$ cat src/rtl/msf_low_time_scanner_pkg.sv
// Shared definitions for the MSF second-BRAM low-time scanner.
// Holds the controller state encoding and the default widths. The writer
// decimation and the low-time scaling share one constant, so they cannot
// drift apart.
package msf_pkg;

    localparam int MSF_ADDR_WIDTH   = 10;
    localparam int MSF_DATA_WIDTH   = 16;
    localparam int MSF_LOW_WIDTH    = 17;
    localparam int MSF_READ_LATENCY = 2;
    localparam int MSF_DECIM_SHIFT  = 10;

    typedef enum logic [2:0] {
        ST_IDLE       = 3'd0,
        ST_SCAN_ISSUE = 3'd1,
        ST_SCAN_DRAIN = 3'd2,
        ST_PUBLISH    = 3'd3,
        ST_HOST_WAIT  = 3'd4
    } msf_state_e;

endpackage

$ cat src/rtl/msf_low_time_scanner_min_tracker.sv
// Tag pipeline plus running-minimum compare for the second-BRAM scan.
// Ports:
//   clk, resetn      clock, async active-low reset
//   clear            scan start: empties the tag pipe, min=all-ones, addr=0
//   push, push_addr  a scan read is being sampled by the BRAM this edge
//   rdata            BRAM read data, aligned with the last tag stage
//   min_value        running minimum sample
//   min_addr         address of the running minimum (lowest on ties)
//   done             no scan read is still in flight
module msf_min_tracker
    import msf_pkg::*;
#(
    parameter int ADDR_WIDTH   = MSF_ADDR_WIDTH,
    parameter int DATA_WIDTH   = MSF_DATA_WIDTH,
    parameter int READ_LATENCY = MSF_READ_LATENCY
) (
    input  logic                  clk,
    input  logic                  resetn,
    input  logic                  clear,
    input  logic                  push,
    input  logic [ADDR_WIDTH-1:0] push_addr,
    input  logic [DATA_WIDTH-1:0] rdata,
    output logic [DATA_WIDTH-1:0] min_value,
    output logic [ADDR_WIDTH-1:0] min_addr,
    output logic                  done
);

    logic [READ_LATENCY-1:0] tag_v_r;
    logic [ADDR_WIDTH-1:0]   tag_a_r [READ_LATENCY];
    logic [DATA_WIDTH-1:0]   min_r;
    logic [ADDR_WIDTH-1:0]   min_addr_r;
    logic                    hit_s;

    // Last tag stage lines up with the returning rdata. Strict less-than
    // means an equal sample never displaces an earlier (lower) address.
    assign hit_s = tag_v_r[READ_LATENCY-1] && (rdata < min_r);

    // Tag shift register: one stage per cycle of BRAM read latency.
    always_ff @(posedge clk or negedge resetn) begin
        if (!resetn) begin
            tag_v_r <= '0;
            for (int i = 0; i < READ_LATENCY; i++) tag_a_r[i] <= '0;
        end else if (clear) begin
            tag_v_r <= '0;
            for (int i = 0; i < READ_LATENCY; i++) tag_a_r[i] <= '0;
        end else begin
            tag_v_r[0] <= push;
            tag_a_r[0] <= push_addr;
            for (int i = 1; i < READ_LATENCY; i++) begin
                tag_v_r[i] <= tag_v_r[i-1];
                tag_a_r[i] <= tag_a_r[i-1];
            end
        end
    end

    // Running minimum and its address.
    always_ff @(posedge clk or negedge resetn) begin
        if (!resetn) begin
            min_r      <= '1;
            min_addr_r <= '0;
        end else if (clear) begin
            min_r      <= '1;
            min_addr_r <= '0;
        end else if (hit_s) begin
            min_r      <= rdata;
            min_addr_r <= tag_a_r[READ_LATENCY-1];
        end else begin
            min_r      <= min_r;
            min_addr_r <= min_addr_r;
        end
    end

    assign min_value = min_r;
    assign min_addr  = min_addr_r;
    assign done      = ~|tag_v_r;

endmodule

$ cat src/rtl/msf_low_time_scanner.sv
// Read-port controller/arbiter for the per-second carrier-amplitude BRAM.
// On sec_tick it scans addresses 0..last_addr, finds the minimum sample and
// publishes low_time = min_addr << LOW_SHIFT. While idle it serves single
// host reads on the same port; a scan start wins over a pending host read.
// Ports:
//   clk, resetn               clock, async active-low reset
//   sec_tick, last_addr       scan trigger and highest address to scan
//   bram_en/addr/rdata        shared BRAM read port
//   host_req/addr/ack/rdata   host single-word read handshake
//   low_time, low_time_valid  published minimum position and strobe
//   min_value                 minimum sample of the last scan
//   scan_busy                 scan in progress (start through publish)
//   overrun, overrun_clr      sticky "tick while busy" flag and its clear
module msf_low_time_scanner
    import msf_pkg::*;
#(
    parameter int ADDR_WIDTH   = MSF_ADDR_WIDTH,
    parameter int DATA_WIDTH   = MSF_DATA_WIDTH,
    parameter int READ_LATENCY = MSF_READ_LATENCY,
    parameter int LOW_SHIFT    = MSF_DECIM_SHIFT,
    parameter int LOW_WIDTH    = MSF_LOW_WIDTH
) (
    input  logic                  clk,
    input  logic                  resetn,
    input  logic                  sec_tick,
    input  logic [ADDR_WIDTH-1:0] last_addr,
    output logic                  bram_en,
    output logic [ADDR_WIDTH-1:0] bram_addr,
    input  logic [DATA_WIDTH-1:0] bram_rdata,
    input  logic                  host_req,
    input  logic [ADDR_WIDTH-1:0] host_addr,
    output logic                  host_ack,
    output logic [DATA_WIDTH-1:0] host_rdata,
    output logic [LOW_WIDTH-1:0]  low_time,
    output logic                  low_time_valid,
    output logic [DATA_WIDTH-1:0] min_value,
    output logic                  scan_busy,
    output logic                  overrun,
    input  logic                  overrun_clr
);

    localparam int         SHIFT_WIDTH = ADDR_WIDTH + LOW_SHIFT;
    localparam logic [2:0] LAT_CODE    = 3'(READ_LATENCY);

    msf_state_e             state_r, state_s;
    logic [ADDR_WIDTH-1:0]  last_r, last_s;
    logic [2:0]             wait_cnt_r, wait_cnt_s;
    logic                   bram_en_r, bram_en_s;
    logic [ADDR_WIDTH-1:0]  bram_addr_r, bram_addr_s;
    logic                   host_ack_r;
    logic [DATA_WIDTH-1:0]  host_rdata_r;
    logic [LOW_WIDTH-1:0]   low_time_r;
    logic                   low_time_valid_r;
    logic [DATA_WIDTH-1:0]  min_value_r;
    logic                   scan_busy_r;
    logic                   overrun_r;

    logic                   scan_start_s, publish_s, host_cap_s, push_s, tick_drop_s;
    logic [DATA_WIDTH-1:0]  trk_min_s;
    logic [ADDR_WIDTH-1:0]  trk_min_addr_s;
    logic                   trk_done_s;
    logic [SHIFT_WIDTH-1:0] shifted_s;

    // A scan read is in flight when the registered enable is out during issue.
    assign push_s      = bram_en_r & (state_r == ST_SCAN_ISSUE);
    assign tick_drop_s = sec_tick & (state_r != ST_IDLE);
    assign shifted_s   = SHIFT_WIDTH'(trk_min_addr_s) << LOW_SHIFT;

    msf_min_tracker #(
        .ADDR_WIDTH   (ADDR_WIDTH),
        .DATA_WIDTH   (DATA_WIDTH),
        .READ_LATENCY (READ_LATENCY)
    ) u_min_tracker (
        .clk       (clk),
        .resetn    (resetn),
        .clear     (scan_start_s),
        .push      (push_s),
        .push_addr (bram_addr_r),
        .rdata     (bram_rdata),
        .min_value (trk_min_s),
        .min_addr  (trk_min_addr_s),
        .done      (trk_done_s)
    );

    // Next-state and next read-port values; the port is driven from registers,
    // so each branch decides what the BRAM sees in the following cycle.
    always_comb begin
        state_s      = state_r;
        last_s       = last_r;
        wait_cnt_s   = wait_cnt_r;
        bram_en_s    = 1'b0;
        bram_addr_s  = bram_addr_r;
        scan_start_s = 1'b0;
        publish_s    = 1'b0;
        host_cap_s   = 1'b0;
        case (state_r)
            ST_IDLE: begin
                if (sec_tick) begin
                    state_s      = ST_SCAN_ISSUE;
                    last_s       = last_addr;
                    bram_en_s    = 1'b1;
                    bram_addr_s  = '0;
                    scan_start_s = 1'b1;
                end else if (host_req) begin
                    state_s     = ST_HOST_WAIT;
                    bram_en_s   = 1'b1;
                    bram_addr_s = host_addr;
                    wait_cnt_s  = 3'd0;
                end else begin
                    state_s = ST_IDLE;
                end
            end
            ST_SCAN_ISSUE: begin
                if (bram_addr_r == last_r) begin
                    state_s = ST_SCAN_DRAIN;
                end else begin
                    bram_en_s   = 1'b1;
                    bram_addr_s = bram_addr_r + {{(ADDR_WIDTH-1){1'b0}}, 1'b1};
                end
            end
            ST_SCAN_DRAIN: begin
                if (trk_done_s) begin
                    state_s   = ST_PUBLISH;
                    publish_s = 1'b1;
                end else begin
                    state_s = ST_SCAN_DRAIN;
                end
            end
            ST_PUBLISH: begin
                state_s = ST_IDLE;
            end
            ST_HOST_WAIT: begin
                // Enable went out the cycle after entry, so data is ready
                // once the counter reaches the read latency.
                if (wait_cnt_r == LAT_CODE) begin
                    state_s    = ST_IDLE;
                    host_cap_s = 1'b1;
                end else begin
                    wait_cnt_s = wait_cnt_r + 3'd1;
                end
            end
            default: begin
                state_s = ST_IDLE;
            end
        endcase
    end

    // FSM state, sampled scan bound, host wait counter and read port.
    always_ff @(posedge clk or negedge resetn) begin
        if (!resetn) begin
            state_r     <= ST_IDLE;
            last_r      <= '0;
            wait_cnt_r  <= 3'd0;
            bram_en_r   <= 1'b0;
            bram_addr_r <= '0;
        end else begin
            state_r     <= state_s;
            last_r      <= last_s;
            wait_cnt_r  <= wait_cnt_s;
            bram_en_r   <= bram_en_s;
            bram_addr_r <= bram_addr_s;
        end
    end

    // Host read capture and acknowledge pulse.
    always_ff @(posedge clk or negedge resetn) begin
        if (!resetn) begin
            host_ack_r   <= 1'b0;
            host_rdata_r <= '0;
        end else if (host_cap_s) begin
            host_ack_r   <= 1'b1;
            host_rdata_r <= bram_rdata;
        end else begin
            host_ack_r   <= 1'b0;
            host_rdata_r <= host_rdata_r;
        end
    end

    // Publish registers: low_time/min_value hold between scans.
    always_ff @(posedge clk or negedge resetn) begin
        if (!resetn) begin
            low_time_valid_r <= 1'b0;
            low_time_r       <= '0;
            min_value_r      <= '0;
        end else if (publish_s) begin
            low_time_valid_r <= 1'b1;
            low_time_r       <= LOW_WIDTH'(shifted_s);
            min_value_r      <= trk_min_s;
        end else begin
            low_time_valid_r <= 1'b0;
            low_time_r       <= low_time_r;
            min_value_r      <= min_value_r;
        end
    end

    // Busy flag spans scan start through the publish cycle.
    always_ff @(posedge clk or negedge resetn) begin
        if (!resetn) begin
            scan_busy_r <= 1'b0;
        end else if (scan_start_s) begin
            scan_busy_r <= 1'b1;
        end else if (state_r == ST_PUBLISH) begin
            scan_busy_r <= 1'b0;
        end else begin
            scan_busy_r <= scan_busy_r;
        end
    end

    // Sticky overrun; the clear takes precedence over a coincident event.
    always_ff @(posedge clk or negedge resetn) begin
        if (!resetn) begin
            overrun_r <= 1'b0;
        end else if (overrun_clr) begin
            overrun_r <= 1'b0;
        end else if (tick_drop_s) begin
            overrun_r <= 1'b1;
        end else begin
            overrun_r <= overrun_r;
        end
    end

    assign bram_en        = bram_en_r;
    assign bram_addr      = bram_addr_r;
    assign host_ack       = host_ack_r;
    assign host_rdata     = host_rdata_r;
    assign low_time       = low_time_r;
    assign low_time_valid = low_time_valid_r;
    assign min_value      = min_value_r;
    assign scan_busy      = scan_busy_r;
    assign overrun        = overrun_r;

endmodule

$ cat config.mk
export PLATFORM = asap7
export DESIGN_NAME = msf_low_time_scanner
export DESIGN_NICKNAME = d
export VERILOG_FILES = /design/src/rtl/msf_low_time_scanner_pkg.sv /design/src/rtl/msf_low_time_scanner_min_tracker.sv /design/src/rtl/msf_low_time_scanner.sv
export SDC_FILE = /design/constraint.sdc
export NUM_CORES = 1
export LEC_CHECK = 0
export ABC_AREA = 1
export BUFFER_PORTS_ARGS = -buffer_cell BUFx2_ASAP7_75t_R
export CAP_MARGIN = 20
export CORE_ASPECT_RATIO = 0.5
export CORE_MARGIN = 1
export CORE_UTILIZATION = 59
export CORNER = TC
export CTS_BUF_LIST = BUFx4_ASAP7_75t_R BUFx8_ASAP7_75t_R
export CTS_CLUSTER_SIZE = 20
export DETAILED_ROUTE_END_ITERATION = 16
export PLACE_DENSITY = 0.81
export SYNTH_ARGS = -nofsm -noshare
export SYNTH_HDL_FRONTEND = slang
export SYNTH_SLANG_ARGS = --single-unit
$ cat constraint.sdc
# times in ps, capacitances in fF
create_clock -name clk -period 410 [get_ports clk]
set_input_delay 82 -clock clk [delete_from_list [all_inputs] [get_ports clk]]
set_output_delay 82 -clock clk [all_outputs]
set_load 5 [all_outputs]
==> results of run 1 <==
[power by group]
| group | total [mW] | switching, mW | internal [mW] | leakage (nW) |
|---|---|---|---|---|
| Sequential | 0.531 | 0.0934 | 0.437 | 17.9 |
| Clock | 0.163 | 0.113 | 0.0503 | 1.93 |
| Combinational | 0.771 | 0.466 | 0.306 | 45.6 |
| Total | 1.47 | 0.672 | 0.793 | 65.5 |
[synthesized netlist by cell type (all sizes together) (2+ instances only)]
master and n:
AND2 5, AND3 12, AO21 67, AO32 3
AOI21 37, AOI211 17, AOI22 2, BUF 41
DFFASRHQN 109, INV 114, MAJ 4, NAND2 24
NAND3 14, NOR2 95, NOR3 2, OA21 4
OAI21 37, OR3 5, XNOR2 3, XOR2 21
[layout by cell type (no fill, tap or decap), types with 4 or more instances in the layout]
cell and n:
OR3x1 5, BUFx3 14, BUFx2 93, AOI211x1 17, NOR2x1 95, MAJx2 4, DFFASRHQNx1 109, AND3x1 12
NAND2x1 22, AOI21x1 37, AO21x1 67, NAND3x1 13, OA21x2 4, INVx2 4, TIELOx1 10, TIEHIx1 109
BUFx4 9, XOR2x2 18, INVx1 111, AND2x2 5, OAI21x1 37
[stage by stage]
stage | instances | hold slack, ps | utilization (%)
floorplan | 739 | 53.0 | -
global placement | 870 | 53.2 | 69.4
detailed placement | 870 | 53.4 | 69.4
CTS | 886 | 12.5 | 70.7
global route | 886 | 9.94 | 70.7
finish | 886 | 13.7 | 70.7
[worst paths after layout]
path	startpoint	endpoint	slack, ps	cells after the start
setup reg to reg	u_min_tracker.min_value[15]$_DFFE_PN1P_	u_min_tracker.min_value[1]$_DFFE_PN1P_	84	9
hold reg to reg	u_min_tracker.tag_a_r[11]$_DFF_PN0_	u_min_tracker.tag_a_r[1]$_DFF_PN0_	49	1
min in group asynchronous	resetn	min_value[14]$_DFFE_PN0P_	24	1
hold / removal	overrun_clr	overrun$_DFFE_PN0P_	14	2
setup / recovery	u_min_tracker.min_value[15]$_DFFE_PN1P_	u_min_tracker.min_value[1]$_DFFE_PN1P_	84	9
max in group asynchronous	resetn	u_min_tracker.tag_a_r[14]$_DFF_PN0_	274	2
[cell type report]
cell class                      instances  area (um2)  share of cell area (%)
Tie cell                              119        5.21                    5.09
Tap cell                               62        1.81                    1.77
Timing Repair Buffer                  110        8.44                    8.26
Sequential cell                       109        41.3                    40.4
Inverter                              114        5.03                    4.92
Multi-Input combinational cell        356        38.6                    37.7
Clock buffer                            9       0.919                   0.899
Clock inverter                          7       0.904                   0.884
[state kept, by name (all words and copies together) (netlist names)]
| register | flops |
|---|---|
| state_r | 3 |
| bram_addr | 10 |
| scan_busy | 1 |
| u_min_tracker.tag_v_r | 2 |
| u_min_tracker.min_value | 16 |
| bram_en | 1 |
| low_time_valid | 1 |
| host_rdata | 16 |
| wait_cnt_r | 3 |
| u_min_tracker.tag_a_r | 14 |
| low_time | 7 |
| last_r | 10 |
| u_min_tracker.min_addr | 7 |
| overrun | 1 |
| min_value | 16 |
| host_ack | 1 |
[kinds of logic after synthesis]
logic type                 synth area share (%)
AOI/OAI and AO/OA                          21.2
xor gates and xnor gates                   4.40
adders and majority gates                 0.591
buffers and inverters                      9.99
DFF                                        46.5
other                                    0.0984
and+or+nand+nor                            17.3
[worst reg2reg max path: cells and delay by family (launching register included)]
kind,cells,stage delay (ps)
DFF,1,80
AOI/OAI and AO/OA,3,77
buffers and inverters,3,72
and+or+nand+nor,2,39
xor gates and xnor gates,1,39
[metal layers]
layer  routed length (um)  vias to the layer above
M6                      0                        0
M1                      -                     2215
M2                    554                     3113
M7                      0                        -
M4                    186                       48
M5                     44                        0
M3                    694                      343
==> reports/metrics.yaml, run 1 <==
setup_path:
  path_buf_inv: 3
  cp_max_fo: 10
  path_delay_family: "flip-flops"
  worst_path_largest_cell_delay_ps: 80
  cp.required_ps: 458
  worstSetupPathType: "reg2reg"
  crit_top_cell: "AOI21x1"
  arrival_ps: 374
  cp_slowest_cell: "DFFASRHQNx1"
  cp-start-kind: "register"
  end_kind: "register"
  crit_chain: "XOR2x2 -> NAND3x1 -> INVx2 -> NAND2x1 -> INVx1 -> AOI21x1 -> BUFx6f -> AOI21x1 -> OAI21x1"
logic_synthesis:
  synth_cells: 622
  ys_seq_area_share_pct: 46.5
  synth_warnings: 1
  synth_top_flop_cell: "DFFASRHQNx1"
  ys_async_sr_fraction_pct: 100
  syn_avg_cell_area_um2: 0.143
  synth_seq_cells: 109
  synth_area_leaders: "DFFASRHQNx1, NOR2x1, AO21x1"
  syn_area_um2: 88.9
  synth_top_cell_by_area: "DFFASRHQNx1"
  synth_top_area_share_pct: 46.5
  synth.distinct_cells: 35
grt:
  grtUsagem2_pct: 21.8
  top_usage_layer: "M2"
  grt_pass1_wl_mm: 2.50
  grt_util_m3_pct: 18.1
  grtUsageTotal_pct: 9.35
  grt_pass1_vias: 5357
  gr-total-overflow: 0
  grtUsagem4_pct: 3.76
  grt_max_degree: 48
clock_tree:
  postCtsSetupRepairBufs: 0
  clock-sinks: 109
  cts_hold_buf: 0
  clockRootBuffer: "BUFx4"
  h-tree-depth: 3
  clock_path_buffers: 2
  path_clk_slew_ps: 34
  numCtsBuffers: 9
  clk_latency_ps: 69
  cts_resized: 0
  tritoncts: "done"
route:
  vias_per_cell: 6.45
  drtIter0Drc: 150
  ant_nets: 0
  wl_per_cell_um: 1.67
  num_vias: 5719
  dr.pass1.iters: 3
  routed_wl_mm: 1.48
  remaining_drc_errors: 0
final_layout:
  area_growth_pct: 15.0
  finalInstanceArea_um2: 102
  drive_gt1_share_pct: 20.3
  antenna_cells: 0
  fill_cells: 768
  fin_nets: 860
floorplan:
  core_um2: 145
  die_width_um: 19.4
  start_util_pct: 61.4
  dieArea_um2: 207
  fp.dieH_um: 10.7
  rows: 31
  io_pins: 105
sta:
  setup_tns_ps: 0
  min_period_ps: 326
  finClkSkew_ps: 6.06
  fmax_mhz: 3060
  setup_slack_ps: 83.6
  hold_viol_final: 0
  drv_slew: 0
  relSlewSlack_pct: 50.2
  min_period_over_period_pct: 79.6
  rsz0062_at_grt: "no"
  tightestPinTransition_ps: 159
  setup_viol: 0
placed_design:
  place.gp.congestion: 0.541
  pre_cts_ws_ps: 59.3
  io_buffers: 94
  dp_hpwl_mm: 1.15
  postPlaceCellArea_um2: 100
power_and_ir_drop:
  p_per_area_nw_per_um2: 14300
  p_leak_nw: 65.5
  p_total_mw: 1.47
  irDropWorstVdd_mv: 4.22
status:
  outcome: "finished clean"
worst_hold_path:
  hold_path_class: "in2reg"
flow_run:
  drv_cap: 0
Power figures use the tool's default switching activity.
==> inputs of run 2 (changes only) <==
==> constraint.sdc (replaced) <==
# times in ps, capacitances in fF
create_clock -name clk -period 306 [get_ports clk]
set_input_delay 61.2 -clock clk [delete_from_list [all_inputs] [get_ports clk]]
set_output_delay 61.2 -clock clk [all_outputs]
set_load 5 [all_outputs]
==> run 2 against run 1 <==
Clock-buffer cell count up 2. Non-clock buffer count rose by 20. Combinational power increased by 39%. Clock power rose by 48%. Worst hold slack got worse by 6.5 ps. Core utilization increased by 2.0 points. Clock skew increased by 0.36 ps. Global-route usage rose by 0.15 points. Critical endpoint is now u_min_tracker.min_value[2]$_DFFE_PN1P_. Largest cell class unchanged.
==> reports/metrics.yaml, run 2 (synthesis results as in run 1) <==
route:
  routed_wl_mm: 1.53
  num_vias: 5734
  wl_per_cell_um: 1.69
  remaining_drc_errors: 0
  dr.pass1.iters: 3
  vias_per_cell: 6.33
  ant_nets: 0
  drtIter0Drc: 98
setup_path:
  end_kind: "register"
  cp.required_ps: 354
  crit_top_cell: "AOI21x1"
  arrival_ps: 348
  cp_slowest_cell: "DFFASRHQNx1"
  cp-start-kind: "register"
  crit_chain: "XOR2x2 -> NAND3x1 -> INVx2 -> NAND2x1 -> INVx1 -> AOI21x1 -> BUFx6f -> AOI21x1 -> OAI21x1"
  worstSetupPathType: "reg2reg"
  worst_path_largest_cell_delay_ps: 75
  cp_max_fo: 10
floorplan:
  die_width_um: 19.4
  core_um2: 145
  start_util_pct: 61.4
  rows: 31
  fp.dieH_um: 10.7
  io_pins: 105
  dieArea_um2: 207
grt:
  grt_pass1_wl_mm: 2.54
  grt_pass1_vias: 5456
  gr-total-overflow: 0
  grt_max_degree: 49
  grtUsageTotal_pct: 9.50
final_layout:
  antenna_cells: 0
  instances_no_fill: 906
  utilization_pct: 72.7
  fill_cells: 751
  mostFrequentLayoutCells: "INVx1, DFFASRHQNx1, TIEHIx1, NOR2x1, BUFx2"
  area_growth_pct: 18.3
  drive_gt1_share_pct: 22.2
  fin_nets: 880
  layout_commonest_cell: "INVx1"
power_and_ir_drop:
  p_per_area_nw_per_um2: 19200
  irDropWorstVdd_mv: 6.09
  p_leak_nw: 69.8
sta:
  tightestPinTransition_ps: 132
  finClkSkew_ps: 6.42
  setup_tns_ps: 0
  min_period_over_period_pct: 98.0
  hold_viol_final: 0
  holdWs_ps: 7.22
  fmax_mhz: 3330
  drv_slew: 0
  setup_viol: 0
  relSlewSlack_pct: 58.7
  min_period_ps: 300
clock_tree:
  clockRootBuffer: "BUFx4"
  clock-sinks: 109
  path_clk_slew_ps: 33
  tritoncts: "done"
  clock_path_buffers: 2
  numCtsBuffers: 9
  clk_latency_ps: 69
  h-tree-depth: 3
placed_design:
  dp_hpwl_mm: 1.19
  io_buffers: 94
  place.gp.congestion: 0.539
  dp.cells: 886
worst_hold_path:
  hold_path_class: "in2reg"
flow_run:
  drv_cap: 0
status:
  outcome: "finished clean"
==> run 2: cell count changes in the layout (fill, tap and decap cells not counted) <==
cell | previous run | this run
BUFx10 | 0 | 1
BUFx2 | 93 | 95
BUFx3 | 14 | 24
BUFx4f | 0 | 1
BUFx6f | 3 | 9
BUFx8 | 0 | 2
CKINVDCx5p33 | 1 | 0
CKINVDCx6p67 | 0 | 3
INVx2 | 4 | 3
INVx4 | 2 | 0
INVx8 | 1 | 0
==> run 2: layout make-up <==
cell class | count | area, um2 | share of cell area [%]
sequential | 109 | 41.3 | 39.3
multi-input combinational | 356 | 38.6 | 36.7
timing repair buffer | 130 | 10.7 | 10.1
tie | 119 | 5.21 | 4.95
inverter | 114 | 5.03 | 4.79
tap | 62 | 1.81 | 1.72
clock buffer | 11 | 1.27 | 1.21
clock inverter | 5 | 1.25 | 1.19
==> run 2: timing repair <==
item	CTS	global route
gates resized for setup	0	1
endpoints found under the hold margin	1	1
endpoints found under the setup margin	0	12
hold buffers	1	1
setup buffers	0	2
==> run 2: final timing paths <==
path | start | endpoint | slack [ps] | cells after the start
setup / recovery | u_min_tracker.min_value[14]$_DFFE_PN1P_ | u_min_tracker.min_value[2]$_DFFE_PN1P_ | 6 | 9
hold / removal | last_addr[4] | last_r[4]$_DFFE_PN0P_ | 7 | 2
setup reg to reg | u_min_tracker.min_value[14]$_DFFE_PN1P_ | u_min_tracker.min_value[2]$_DFFE_PN1P_ | 6 | 9
hold reg to reg | u_min_tracker.tag_a_r[11]$_DFF_PN0_ | u_min_tracker.tag_a_r[1]$_DFF_PN0_ | 48 | 1
max in group asynchronous | resetn | u_min_tracker.min_value[13]$_DFFE_PN1P_ | 186 | 3
min in group asynchronous | resetn | host_rdata[13]$_DFFE_PN0P_ | 18 | 2
==> run 2: power breakdown <==
group | internal (mW) | switching (mW)
registers | 0.586 | 0.120
clock network | 0.0889 | 0.152
logic | 0.431 | 0.639
total | 1.11 | 0.911
==> run 2: per-stage QoR <==
step	power [mW]	worst slack, ps	cell area [um2]
2_1_floorplan	1.61	10.2	94.0
3_3_place_gp	1.77	4.91	102
3_5_place_dp	1.79	2.69	102
4_1_cts	2.02	7.39	105
5_1_grt	2.09	-0.486	105
6_report	2.02	6.01	105
==> run 2: routing by layer <==
layer | vias to the layer above | track usage [%] | routed length [um]
M1 | 2255 | - | -
M2 | 3088 | 21.6 | 555
M3 | 347 | 19.2 | 749
M4 | 44 | 3.84 | 181
M5 | 0 | 2.00 | 42
M6 | 0 | 0 | 0
M7 | - | 0 | 0
==> run 2: worst max-delay path, delay by kind of cell (launching register included) <==
| family | cells | cell delay, ps |
|---|---|---|
| AOI/OAI and AO/OA | 3 | 58 |
| xor gates and xnor gates | 1 | 37 |
| buffers and inverters | 3 | 65 |
| DFF | 1 | 75 |
| and+or+nand+nor | 2 | 41 |
==> inputs of run 3 (changes only) <==
--- a/config.mk
+++ b/config.mk
@@ -12,10 +12,11 @@
 export CORE_MARGIN = 1
 export CORE_UTILIZATION = 59
 export CORNER = TC
-export CTS_BUF_LIST = BUFx4_ASAP7_75t_R BUFx8_ASAP7_75t_R
+export CTS_BUF_LIST = BUFx8_ASAP7_75t_R
 export CTS_CLUSTER_SIZE = 20
 export DETAILED_ROUTE_END_ITERATION = 16
 export PLACE_DENSITY = 0.81
+export SKIP_LAST_GASP = 1
 export SYNTH_ARGS = -nofsm -noshare
 export SYNTH_HDL_FRONTEND = slang
 export SYNTH_SLANG_ARGS = --single-unit
==> run 3 against run 2 <==
Fmax is 0.74% higher. Power rose by 2.5%. Core utilization rose by 0.23 points. Global-route usage is essentially flat. Clock power is 21% higher. Final cell count is 0.44% lower. Clock-buffer cell count unchanged. Worst hold slack improved by 0.31 ps. Via count down 0.73%. Non-clock buffer count down 4. Clock skew decreased by 1.4 ps.
==> reports/metrics.yaml, run 3 (synthesis results as in run 1) <==
sta:
  relSlewSlack_pct: 59.8
  holdWs_ps: 7.53
  rsz0062_at_grt: "no"
  hold_viol_final: 0
  tightestPinTransition_ps: 129
  fmax_mhz: 3360
  finClkSkew_ps: 5.07
  setup_tns_ps: 0
  setup_viol: 0
  setup_slack_ps: 8.22
  min_period_ps: 298
  drv_slew: 0
  min_period_over_period_pct: 97.3
status:
  outcome: "finished clean"
route:
  vias_per_cell: 6.31
  remaining_drc_errors: 0
  dr.pass1.iters: 3
  num_vias: 5692
  routed_wl_mm: 1.53
  wl_per_cell_um: 1.70
  ant_nets: 0
  drtIter0Drc: 80
worst_hold_path:
  min_from: "overrun_clr"
  hold_end: "overrun$_DFFE_PN0P_"
  hold_path_class: "in2reg"
  holdPathStages: 2
clock_tree:
  cts_resized: 0
  path_clk_slew_ps: 23
  h-tree-depth: 3
  clock-sinks: 109
  tritoncts: "done"
  clockRootBuffer: "BUFx8"
  cts_hold_buf: 0
  clock_path_buffers: 2
  clk_latency_ps: 57
  postCtsSetupRepairBufs: 0
  numCtsBuffers: 9
final_layout:
  layout_commonest_cell: "INVx1"
  utilization_pct: 72.9
  instances_no_fill: 902
  finalInstanceArea_um2: 105
  fill_cells: 741
  area_growth_pct: 18.7
  multi_input_area_um2: 38.6
  mostFrequentLayoutCells: "INVx1, DFFASRHQNx1, TIEHIx1, NOR2x1, BUFx2"
  antenna_cells: 0
  fin_nets: 876
  drive_gt1_share_pct: 21.8
  seqCellArea_um2: 41.3
flow_run:
  drv_cap: 0
floorplan:
  rows: 31
  die_width_um: 19.4
  start_util_pct: 61.4
  dieArea_um2: 207
  io_pins: 105
  fp.dieH_um: 10.7
  core_um2: 145
setup_path:
  worstSetupPathType: "reg2reg"
  end_kind: "register"
  reg2reg_slack_ps: 8
  cp_slowest_cell: "DFFASRHQNx1"
  arrival_ps: 334
  worst_path_largest_cell_delay_ps: 73
  crit_top_cell: "AOI21x1"
  cp_max_fo: 10
  worstRegToRegCells: 9
  cp.required_ps: 342
  crit_chain: "XOR2x2 -> NAND3x1 -> INVx2 -> NAND2x1 -> INVx1 -> AOI21x1 -> BUFx6f -> AOI21x1 -> OAI21x1"
  timing.rr.start: "u_min_tracker.min_value[14]$_DFFE_PN1P_"
  reg2reg_to: "u_min_tracker.min_value[2]$_DFFE_PN1P_"
  cp-start-kind: "register"
placed_design:
  dp.cells: 886
  io_buffers: 94
  place.gp.congestion: 0.539
  postPlaceCellArea_um2: 102
  pre_cts_ws_ps: 2.69
  dp_hpwl_mm: 1.19
grt:
  grtUsageTotal_pct: 9.51
  grt_max_degree: 49
  grt_pass1_wl_mm: 2.54
  gr-total-overflow: 0
  grt_pass1_vias: 5445
power_and_ir_drop:
  clock_power_share_pct: 14.1
  p_sw_share_pct: 44.2
  combPwrFrac_pct: 51.6
  switchingPower_uw: 914
  p_int_mw: 1.15
  irDropWorstVdd_mv: 6.22
  p_leak_nw: 70.4
  p_total_mw: 2.07
  seqPwrFrac_pct: 34.3
  p_per_area_nw_per_um2: 19600
-- run 3: cell count changes in the layout (fill, tap and decap cells not counted) --
cell	previous run	this run
BUFx8	2	11
BUFx4	9	0
BUFx2	95	93
BUFx3	24	22
-- run 3: layout make-up --
cell class / count / share of cell area, %
tie: 119 / 4.94
timing repair buffer: 126 / 9.80
sequential: 109 / 39.2
clock buffer: 11 / 1.82
multi-input combinational: 356 / 36.6
tap: 62 / 1.71
inverter: 114 / 4.77
clock inverter: 5 / 1.19
-- run 3: per-layer routing --
| layer | vias to the layer above | track usage, % | wire length (um) |
|---|---|---|---|
| M5 | 0 | 2.25 | 43 |
| M1 | 2246 | - | - |
| M3 | 331 | 19.3 | 752 |
| M2 | 3067 | 21.4 | 552 |
| M4 | 48 | 3.70 | 183 |
| M6 | 0 | 0 | 0 |
| M7 | - | 0 | 0 |
-- run 3: critical path: cells and delay by family (launching register included) --
family / cells / cell delay, ps
and+or+nand+nor: 2 / 41
DFF: 1 / 73
xor gates and xnor gates: 1 / 37
AOI/OAI and AO/OA: 3 / 58
buffers and inverters: 3 / 65
-- run 3: power by group through the flow --
stage               Clock (mW)  Combinational (mW)  Sequential (mW)
finish                   0.292                1.07            0.708
global route             0.306                1.12            0.717
floorplan                    0               0.907            0.703
CTS                      0.294                1.07            0.709
detailed placement           0                1.07            0.719
global placement             0                1.06            0.716
-- run 3: worst max-delay path by stage --
| stage | startpoint | to | slack, ps | depth (start not counted) |
|---|---|---|---|---|
| after detailed placement | bram_rdata[13] | u_min_tracker.min_value[14]$_DFFE_PN1P_ | 3 | 11 |
| final | u_min_tracker.min_value[14]$_DFFE_PN1P_ | u_min_tracker.min_value[2]$_DFFE_PN1P_ | 8 | 9 |
| after floorplan | u_min_tracker.min_value[15]$_DFFE_PN1P_ | u_min_tracker.min_value[10]$_DFFE_PN1P_ | 10 | 9 |
| after global placement | bram_rdata[13] | u_min_tracker.min_value[13]$_DFFE_PN1P_ | 5 | 11 |
| after global routing | u_min_tracker.min_value[14]$_DFFE_PN1P_ | u_min_tracker.min_value[4]$_DFFE_PN1P_ | 1 | 9 |
| after CTS | u_min_tracker.min_value[14]$_DFFE_PN1P_ | u_min_tracker.min_value[11]$_DFFE_PN1P_ | 10 | 9 |
